--- src/rtl/bus_write_sequencer.sv ---
// bus_write_sequencer: queues write commands in a small FIFO and replays each
// one onto a shared data bus as a SETUP cycle (bus stable, no enables)
// followed by a WRITE cycle (selected register enable(s) high).
module bus_write_sequencer #(
  parameter int DEPTH = 4
) (
  input  logic        Clock,
  input  logic        Reset,
  input  logic        cmd_valid,
  output logic        cmd_ready,
  input  logic [1:0]  cmd_dst,
  input  logic        cmd_bcast,
  input  logic [15:0] cmd_data,
  output logic [15:0] data_bus,
  output logic        A_en,
  output logic        B_en,
  output logic        C_en,
  output logic        D_en,
  output logic        busy,
  output logic [4:0]  fifo_count
);

  localparam int         PTR_W     = (DEPTH > 1) ? $clog2(DEPTH) : 1;
  localparam logic [4:0] DEPTH_CNT = 5'(DEPTH);

  typedef enum logic [1:0] {
    IDLE  = 2'd0,
    SETUP = 2'd1,
    WRITE = 2'd2
  } state_t;

  state_t            r_state;
  state_t            w_nextState;
  logic [18:0]       r_mem [DEPTH];
  logic [PTR_W-1:0]  r_wrPtr;
  logic [PTR_W-1:0]  r_rdPtr;
  logic [4:0]        r_count;
  logic [18:0]       r_hold;
  logic [3:0]        r_en;
  logic              w_push;
  logic              w_pop;
  logic              w_ready;
  logic [3:0]        w_enNext;

  // Ready only looks at occupancy, so a full FIFO refuses even when a pop
  // happens on the same edge; it also keeps tracking the count during reset.
  assign w_ready    = (r_count < DEPTH_CNT);
  assign w_push     = cmd_valid && w_ready;
  assign cmd_ready  = w_ready;
  assign fifo_count = r_count;
  assign busy       = (r_state != IDLE) || (r_count != 5'd0);
  assign data_bus   = r_hold[15:0];
  assign A_en       = r_en[0];
  assign B_en       = r_en[1];
  assign C_en       = r_en[2];
  assign D_en       = r_en[3];

  // Storage array for queued commands {bcast, dst, data}; entries need no reset.
  always_ff @(posedge Clock) begin
    if (Reset && w_push) begin
      r_mem[r_wrPtr] <= {cmd_bcast, cmd_dst, cmd_data};
    end
  end

  // State register plus FIFO pointers, occupancy, hold register and enables.
  always_ff @(posedge Clock) begin
    if (!Reset) begin
      r_state <= IDLE;
      r_wrPtr <= '0;
      r_rdPtr <= '0;
      r_count <= 5'd0;
      r_hold  <= 19'd0;
      r_en    <= 4'd0;
    end else begin
      r_state <= w_nextState;
      r_en    <= w_enNext;
      if (w_push) begin
        r_wrPtr <= r_wrPtr + 1'b1;
      end
      if (w_pop) begin
        r_rdPtr <= r_rdPtr + 1'b1;
        r_hold  <= r_mem[r_rdPtr];
      end
      if (w_push && !w_pop) begin
        r_count <= r_count + 5'd1;
      end else if (w_pop && !w_push) begin
        r_count <= r_count - 5'd1;
      end
    end
  end

  // Next-state logic: a transfer is always SETUP then WRITE; leave WRITE or
  // IDLE straight into SETUP whenever another command is waiting.
  always_comb begin
    w_nextState = r_state;
    case (r_state)
      IDLE:    w_nextState = (r_count != 5'd0) ? SETUP : IDLE;
      SETUP:   w_nextState = WRITE;
      WRITE:   w_nextState = (r_count != 5'd0) ? SETUP : IDLE;
      default: w_nextState = IDLE;
    endcase
  end

  // Output decode: pop in IDLE/WRITE when non-empty, and compute the enable
  // pattern that becomes visible during the WRITE cycle after SETUP.
  always_comb begin
    w_pop    = 1'b0;
    w_enNext = 4'd0;
    case (r_state)
      IDLE:  w_pop = (r_count != 5'd0);
      WRITE: w_pop = (r_count != 5'd0);
      SETUP: w_enNext = r_hold[18] ? 4'hF : (4'b0001 << r_hold[17:16]);
      default: begin
        w_pop    = 1'b0;
        w_enNext = 4'd0;
      end
    endcase
  end

endmodule

--- config.mk ---
export PLATFORM = asap7
export DESIGN_NAME = bus_write_sequencer
export DESIGN_NICKNAME = d
export VERILOG_FILES = /design/src/rtl/bus_write_sequencer.sv
export SDC_FILE = /design/constraint.sdc
export NUM_CORES = 1
export LEC_CHECK = 0
export BUFFER_PORTS_ARGS = -buffer_cell BUFx2_ASAP7_75t_R
export CORE_UTILIZATION = 61
export CORNER = TC
export CTS_BUF_LIST = BUFx8_ASAP7_75t_R
export CTS_CLUSTER_DIAMETER = 30
export DETAILED_ROUTE_END_ITERATION = 8
export PLACE_DENSITY = 0.91
export SETUP_SLACK_MARGIN = 40.0
export SYNTH_ARGS = -nofsm -noshare
export SYNTH_HDL_FRONTEND = slang
export SYNTH_SLANG_ARGS = --single-unit
--- constraint.sdc ---
# times in ps, capacitances in fF
create_clock -name Clock -period 350 [get_ports Clock]
set_input_delay 0 -clock Clock [delete_from_list [all_inputs] [get_ports Clock]]
set_output_delay 0 -clock Clock [all_outputs]
set_load 5 [all_outputs]
# Word-level counts from Yosys, hierarchy flattened

Memory sizes are Yosys's and may differ from the RTL's. A register that Yosys moved wholly into a read port is not among the register bits.
Index checks and enable logic that the tools add are counted.

Memories: 1
Memory bits (writable): 76
Output and inout port bits: 27
Bits of input ports: 22
Register bits: 15
Logic and storage cells: 36

Memories:

| name  | depth | width | read ports | clocked after memory_dff | write ports | RTL line | text |
|---|---|---|---|---|---|---|---|
| r_mem | 4     | 19    | 1          | 1                        | 1           | 34       | `logic [18:0] r_mem [DEPTH];` |

Multiplexer cells: 8
Equality and inequality tests: 2
Magnitude comparators: 1
Shift operators: 1
Add/subtract/negate cells: 4
Reductions and logical operators: 14

Operator list:

| kind                                               | count |
|---|---|
| 2-to-1 mux 5 bit                                   | 2 |
| adder 5 x 1 -> 5 bit, second input constant        | 1 |
| < comparator 5 x 3 -> 1 bit, second input constant | 1 |
| nonzero test 5 bit                                 | 1 |
| subtractor 5 x 1 -> 5 bit, second input constant   | 1 |
| adder 2 x 1 -> 2 bit, second input constant        | 2 |
| logical AND 1 bit                                  | 4 |
| 2-to-1 mux 1 bit                                   | 4 |
| 2-to-1 mux 4 bit                                   | 1 |
| one-hot mux 2 bit (2 select lines)                 | 1 |
| nonzero test 2 bit                                 | 2 |
| << shifter 1 x 2 -> 4 bit, first input constant    | 1 |
| logical NOT 1 bit                                  | 3 |
| == test 2 x 1 -> 1 bit, second input constant      | 1 |
| == test 2 bit, second input constant               | 1 |
| logical NOT 2 bit                                  | 1 |
| AND reduction 2 bit                                | 1 |
| OR reduction 2 bit                                 | 1 |
| logical OR 1 bit                                   | 1 |

# Longest topological paths before layout

Gate-level depths: netlist of the first run.

Depth in word-level cells: 6
Gate-level depth with buffers: 9
Gate-level depth less buffers: 7

# Worst setup path after synthesis of the first run

OpenSTA, ideal clock, no wires.

Path type: register -> register
Start point: register r_count[3] (netlist: fifo_count[3])
End point: register r_count[2] (netlist: fifo_count[2])
Cell stages (with the launch flop): 9
Clock period less this slack: 324.8 ps
Setup time: 20.9 ps
Path buffers: 1
Path slack: 25.2 ps
Data required time: 329.1 ps
Arrival: 303.9 ps
Cell sequence: DFFHQNx1 AND4x1 BUFx3 OAI21x1 INVx2 FAx1 OR4x1 OR4x1 OAI21x1

Longest elaborated chain between the ends: 5
Elaborated cells on any way between the ends: 10
Those cells by class: order compare: 1; mux: 2; reduce/logical: 7

RTL lines:

| item                                                              | RTL line     | text |
|---|---|---|
| start, declared                                                   | 37           | `logic [4:0] r_count;` |
| start signal, assigned                                            | 85           | `r_count <= r_count + 5'd1;` |
| start signal, assigned                                            | 87           | `r_count <= r_count - 5'd1;` |
| < comparator 5 x 3 -> 1 bit or nonzero test 5 bit (tied branches) | 47, 110, 111 |  |
| logical AND 1 bit or 2-to-1 mux 1 bit (tied branches)             | n/a          |  |
| logical NOT 1 bit (on tied branches)                              | 86, 84       |  |
| logical AND 1 bit (on tied branches)                              | 86, 84       |  |
| nonzero test 2 bit (no line) or 2-to-1 mux 5 bit (tied branches)  | n/a          |  |

Parallel ways exist; a longest one is shown, timed or not.
A chain may end at the register's enable or synchronous reset.

# Final worst setup path of the first run

Start point: register r_count[0] (netlist: fifo_count[0])
End point: register r_count[2] (netlist: fifo_count[2])

The elaborated chain is that of the path after synthesis.

==> metrics.txt, run 1 <==
status finished clean; CP Data Required Time slightly below 400 ps; Post-Syn Area approximately 73 um^2; worst-path cell chain AND2x2, OAI21x1, INVx2, FAx1, OR4x1, OR4x1, OAI21x1; commonest non-fill, non-tap cell in the layout NAND2x1; initial DRC count 83; CTS sink cnt 110; Pleak between 60 and 70 nW; Syn Nets between 600 and 700; GPL Wtd Cong approximately 0.55; root buffer cell BUFx8; WP buf/inv 1; antenna cell count 0; worst hold-check path type input port to register; vias per cell between 6 and 7; CP peak stage delay roughly 76 ps; max-cap violations 0; setup TNS 0 ps; fill count around 530; Yosys cell types 28; Max rail drop VDD 11,600 uV; multi-input logic area between 30 and 40 um^2; relative slew slack 69.4%; Setup Viol. Count Final 0; antenna-violating nets left 0; Layout area overhead 10.8%; maximum clock path buffer count 2; post-layout net count 660; WL final about 1.2 mm; CTS tree built; CTS H-Tree Depth 3; overall routing resource usage a little under a tenth; Final Slew Violations 0; pin count of the biggest net entering global routing 39; Ports 49; vias after detailed routing 4,746; first-pass GRT wire length about 2.0 mm; # DRC 0; Setup CP Type register to register; share of cells above drive strength 1 a little under two fifths; uppermost layer routed M5; per-cell routed wire length approximately 1.6 um; M3 routed WL roughly 580 um; Non-Filler Instances 722; Die Y approximately 13 um; Post-Syn Area per Cell 0.127 um^2; Synth Instances a little under 600; TritonRoute pass-1 iters 3; clock skew 3.99 ps; Critical Path AT about 340 ps; hold_ws between 1 and 1.5 ps; Die Wd 13.0 um; die area 168 um^2; crit share post-route a little over four fifths; Final min period slightly below 300 ps; crit-path max FO 6; M2 wire length approximately 450 um; vias in the first global route around 4,500; final hold viol count 0; hpwl dp between 700 and 800 um; RSZ-0062 raised after global routing no; CP startpoint kind register; Sequential Area about 32 um^2; placed insts ~670; CP endpoint kind register; initial core utilization between 60 and 70%; Worst Tran Pin Value between 90 and 100 ps; achievable clock frequency 3.37 GHz; post-synthesis register bit count between 100 and 150; FP Rows 40; worst skew pair latency ~56 ps; CTS Buf Count 9; core area about 120 um^2; CP top delay family simple AND/OR/NAND/NOR gates; port buffer count 48; slowest CP cell DFFHQNx1; post-synthesis sequential area ratio 43.7%; most frequent cells in the layout NAND2x1 (115), DFFHQNx1 (109), BUFx2 (86); GRT overflow 0; M4 WL 116 um; Clock Pin Slew Worst Setup and Hold Paths roughly 21 ps; Ys Warns 1; pwr/cell area 24,000 nW/um^2
==> worst min-delay path: stages <==
cell    delay [ps]
BUFx2           15
BUFx2           17
BUFx2           20
AO21x1          21
==> what timing repair did <==
action                                  in CTS  in global routing
endpoints found under the setup margin       1                  0
hold endpoints to repair                    76                  0
setup buffers                                1                  0
gates resized for setup                      0                  0
hold buffers                                38                  0
==> cells by family after synthesis <==
kind of cell	after synthesis	share of synthesized area [%]
and+or+nand+nor	204	25.5
AOI/OAI and AO/OA	132	19.1
buffers and inverters	129	11.0
DFF	110	43.7
xor gates and xnor gates	2	0.437
adders and majority gates	1	0.278
==> stage by stage <==
step | power (mW) | setup slack [ps] | instance area, um^2 | utilization [%]
final | 1.95 | 52.9 | 81.3 | 69.0
after global placement | 1.70 | 46.5 | 75.9 | 64.5
after CTS | 1.95 | 54.6 | 81.3 | 69.0
after detailed placement | 1.72 | 37.6 | 75.9 | 64.5
after global routing | 2.02 | 44.4 | 81.3 | 69.0
after floorplan | 1.63 | 26.6 | 73.3 | -
==> synthesized netlist by cell type <==
| master | instances | area (um^2) |
|---|---|---|
| BUFx2 | 41 | 2.99 |
| NOR3x1 | 1 | 0.160 |
| OA21x2 | 67 | 6.84 |
| OAI21x1 | 4 | 0.467 |
| OA211x2 | 38 | 4.43 |
| AOI21x1 | 3 | 0.350 |
| AND3x1 | 26 | 2.27 |
| NAND2x1 | 115 | 10.1 |
| AND5x2 | 2 | 0.583 |
| AO21x2 | 10 | 1.02 |
| BUFx6f | 4 | 0.583 |
| XNOR2x2 | 2 | 0.321 |
| NAND3x1 | 3 | 0.481 |
| AND2x2 | 3 | 0.262 |
| OR4x1 | 2 | 0.204 |
| FAx1 | 1 | 0.204 |
| INVx2 | 1 | 0.0583 |
| AND4x1 | 2 | 0.204 |
| BUFx12f | 2 | 0.525 |
| INVx1 | 74 | 3.24 |
| DFFHQNx1 | 110 | 32.1 |
| OR3x1 | 24 | 2.10 |
| AND3x4 | 1 | 0.204 |
| BUFx4f | 1 | 0.117 |
| BUFx3 | 6 | 0.525 |
| NOR2x1 | 24 | 2.10 |
| OR2x2 | 1 | 0.0875 |
| AO21x1 | 10 | 0.875 |
==> flip-flops by register name (all words and copies together), names as in the netlist <==
register    count
r_en            4
r_mem          76
r_state         2
fifo_count      5
r_wrPtr         2
r_hold         19
r_rdPtr         2
==> layer usage <==
metal | vias to the layer above | global-route usage [%]
M7 | - | 0
M6 | 0 | 0
M5 | 0 | 3.58
M4 | 37 | 1.75
M3 | 265 | 18.7
M2 | 2481 | 20.1
M1 | 1963 | -
==> layout make-up <==
class                   instances  area share, %
repair buffers                102           9.65
flip-flops and latches        110           39.5
multi-input cells             339           40.9
clock buffers                  10           2.15
clock inverters                 6          0.915
inverters                      75           4.05
well taps                      80           2.87
==> where the power goes <==
group	leakage (nW)	switching, mW	internal [mW]
Combinational	40.3	0.441	0.478
Sequential	24.7	0.133	0.665
Clock	3.02	0.129	0.106
==> worst paths after layout <==
kind            startpoint             to  slack (ps)  cells past startpoint
max          fifo_count[0]  fifo_count[2]          53                      7
min             cmd_dst[1]   r_mem[3][17]           1                      4
max reg2reg  fifo_count[0]  fifo_count[2]          53                      7
min reg2reg      r_hold[7]      r_hold[7]          65                      2
No activity file was read; power rests on OpenSTA's default activity.
==> run 2, diff against run 1 <==
==> constraint.sdc (replaced) <==
# times in ps, capacitances in fF
create_clock -name Clock -period 310 [get_ports Clock]
set_input_delay 0 -clock Clock [delete_from_list [all_inputs] [get_ports Clock]]
set_output_delay 0 -clock Clock [all_outputs]
set_load 5 [all_outputs]
==> run 2 against run 1 <==
Critical path depth decreased by 1. Combinational power grew 20%. Flip-flop and latch count is the same. Sequential power is 11% higher. Core utilization up 0.99 points. Total power rose by 15%.
==> metrics.txt, run 2 (synthesis gave the netlist of run 1 again) <==
vias per cell 6.60 (+0.39%); # DRC 0 (unchanged); FP Rows 40 (unchanged); GRT overflow 0 (unchanged); vias in the first global route 4,413 (-2.3%); Final Slew Violations 0 (unchanged); CP endpoint kind register; initial DRC count 111 (+34%); pwr/cell area 27,200 nW/um^2 (+13%); Die Y 13.0 um (unchanged); Die Wd 13.0 um (unchanged); Layout area overhead 12.4%; worst hold-check path type input port to register; Sequential Power Share 39.6% (-1.3 points); Clock Power Share 11.5% (-0.6 points); clock skew 4.69 ps (+0.701 ps); combinational share of power 48.9% (+1.8 points); Hold Path Origin cmd_data[4]; achievable clock frequency 3.65 GHz (+8.4%); GPL Wtd Cong 0.568 (+4.0%); CTS Buf Count 9 (unchanged); Setup Viol. Count Final 0 (unchanged); share of cells above drive strength 1 39.2% (+1.2 points); Largest register FFs 76 (unchanged); CP startpoint kind register; worst setup margin 35.8 ps (-17.1 ps); maximum clock path buffer count 2 (unchanged); status finished clean; initial core utilization 62.3% (unchanged); most frequent cells in the layout NAND2x1 (115), DFFHQNx1 (109), BUFx2 (86); die area 168 um^2 (unchanged); Critical path origin fifo_count[3]; CTS H-Tree Depth 3 (unchanged); WL final 1.20 mm (+0.92%); CTS tree built; reg2reg start fifo_count[3]; max-cap violations 0 (unchanged); core area 118 um^2 (unchanged); pin count of the biggest net entering global routing 39 (unchanged); Final Power 2.24 mW (+15%); sw frac 36.1% (+0.071 points); vias after detailed routing 4,837 (+1.9%); TritonRoute pass-1 iters 4 (+1); final hold viol count 0 (unchanged); Top reg by flops r_mem; worst skew pair latency 57 ps (about the same); Place WS 8.85 ps (-28.8 ps); Final min period 274 ps (-22.9 ps); Clock Pin Slew Worst Setup and Hold Paths 20 ps (about the same); multi-input logic area 33.4 um^2 (+0.66%); post-layout net count 671 (+1.7%); Sequential Area 32.1 um^2 (unchanged); per-cell routed wire length 1.64 um (-0.59%); Critical Path AT 318 ps (-23 ps); post-route cell area 82.4 um^2 (+1.4%); RSZ-0062 raised after global routing yes; switching power 0.809 mW (+15%); Pint 1.43 mW (+15%); fill count 561 (+5.1%); Worst Tran Pin Value 104 ps (+6.05 ps); relative slew slack 67.5% (-1.9 points); Placement Cell Area 76.5 um^2 (+0.73%); first-pass GRT wire length 1.97 mm (-0.60%); Setup CP Type register to register; root buffer cell BUFx8; Max rail drop VDD 13,600 uV (+17%); CP Data Required Time 353 ps (-40 ps); commonest non-fill, non-tap cell in the layout NAND2x1; crit-path max FO 20 (+14); overall routing resource usage 8.94% (-0.090 points); CTS sink cnt 110 (unchanged); crit share post-route 88.4% (+3.6 points); hpwl dp 791 um (+0.62%); port buffer count 48 (unchanged); Ports 49 (unchanged); antenna cell count 0 (unchanged); Pleak 69.9 nW (+2.8%); antenna-violating nets left 0 (unchanged)
[run 2: cell count changes in the layout (fill, tap and decap cells not counted), sizes merged]
| cell | before | now |
|---|---|---|
| BUF | 112 | 122 |
| INV | 80 | 81 |
[run 2: worst max-delay path, cell delays in order (launching register included)]
cell and delay (ps):
DFFHQNx1 56, BUFx3 28, AND5x2 51, NAND3x1 37, BUFx6f 42, NAND2x1 18
OA21x2 23
[run 2: power groups by stage]
stage	clock (mW)	combinational [mW]	sequential (mW)
after floorplan	0	0.946	0.895
after global placement	0	1.03	0.906
after detailed placement	0	1.05	0.909
after CTS	0.257	1.08	0.889
after global routing	0.268	1.14	0.900
final	0.257	1.10	0.889
[run 2: metal layers]
metal  GRT usage [%]  routed length (um)
M2              20.3                 456
M3              18.4                 604
M4              1.94                 108
M5              2.99                  32
M6                 0                   0
M7                 0                   0
[run 2: final timing paths]
check | endpoint | slack (ps) | depth (start not counted)
worst max-delay path | r_mem[2][17] | 36 | 6
worst min-delay path | r_mem[3][4] | 2 | 4
worst max register to register | r_mem[2][17] | 36 | 6
worst min register to register | r_hold[14] | 65 | 2
[run 2: cell type report]
class                   count  share of cell area [%]
multi-input cells         339                    40.6
clock inverters             7                   0.955
well taps                  80                    2.83
clock buffers               9                    1.91
repair buffers            113                    10.8
inverters                  75                    4.00
flip-flops and latches    110                    38.9
[run 2: per-stage QoR]
stage / setup TNS (ps) / std cells / utilization (%) / hold slack (ps)
after detailed placement: 0 / 672 / 64.9 / 30.1
after global placement: 0 / 672 / 64.9 / 30.2
final: 0 / 733 / 70.0 / 2.08
after global routing: 0 / 733 / 70.0 / 0.677
after floorplan: -13.4 / 578 / - / 8.20
after CTS: 0 / 731 / 69.8 / 2.03
[run 2: timing repair]
item,in CTS,in global routing
pin swaps,2,4
resized for setup,2,0
endpoints found under the setup margin,23,27
setup buffers,5,2
hold buffers,38,0
endpoints found under the hold margin,76,0
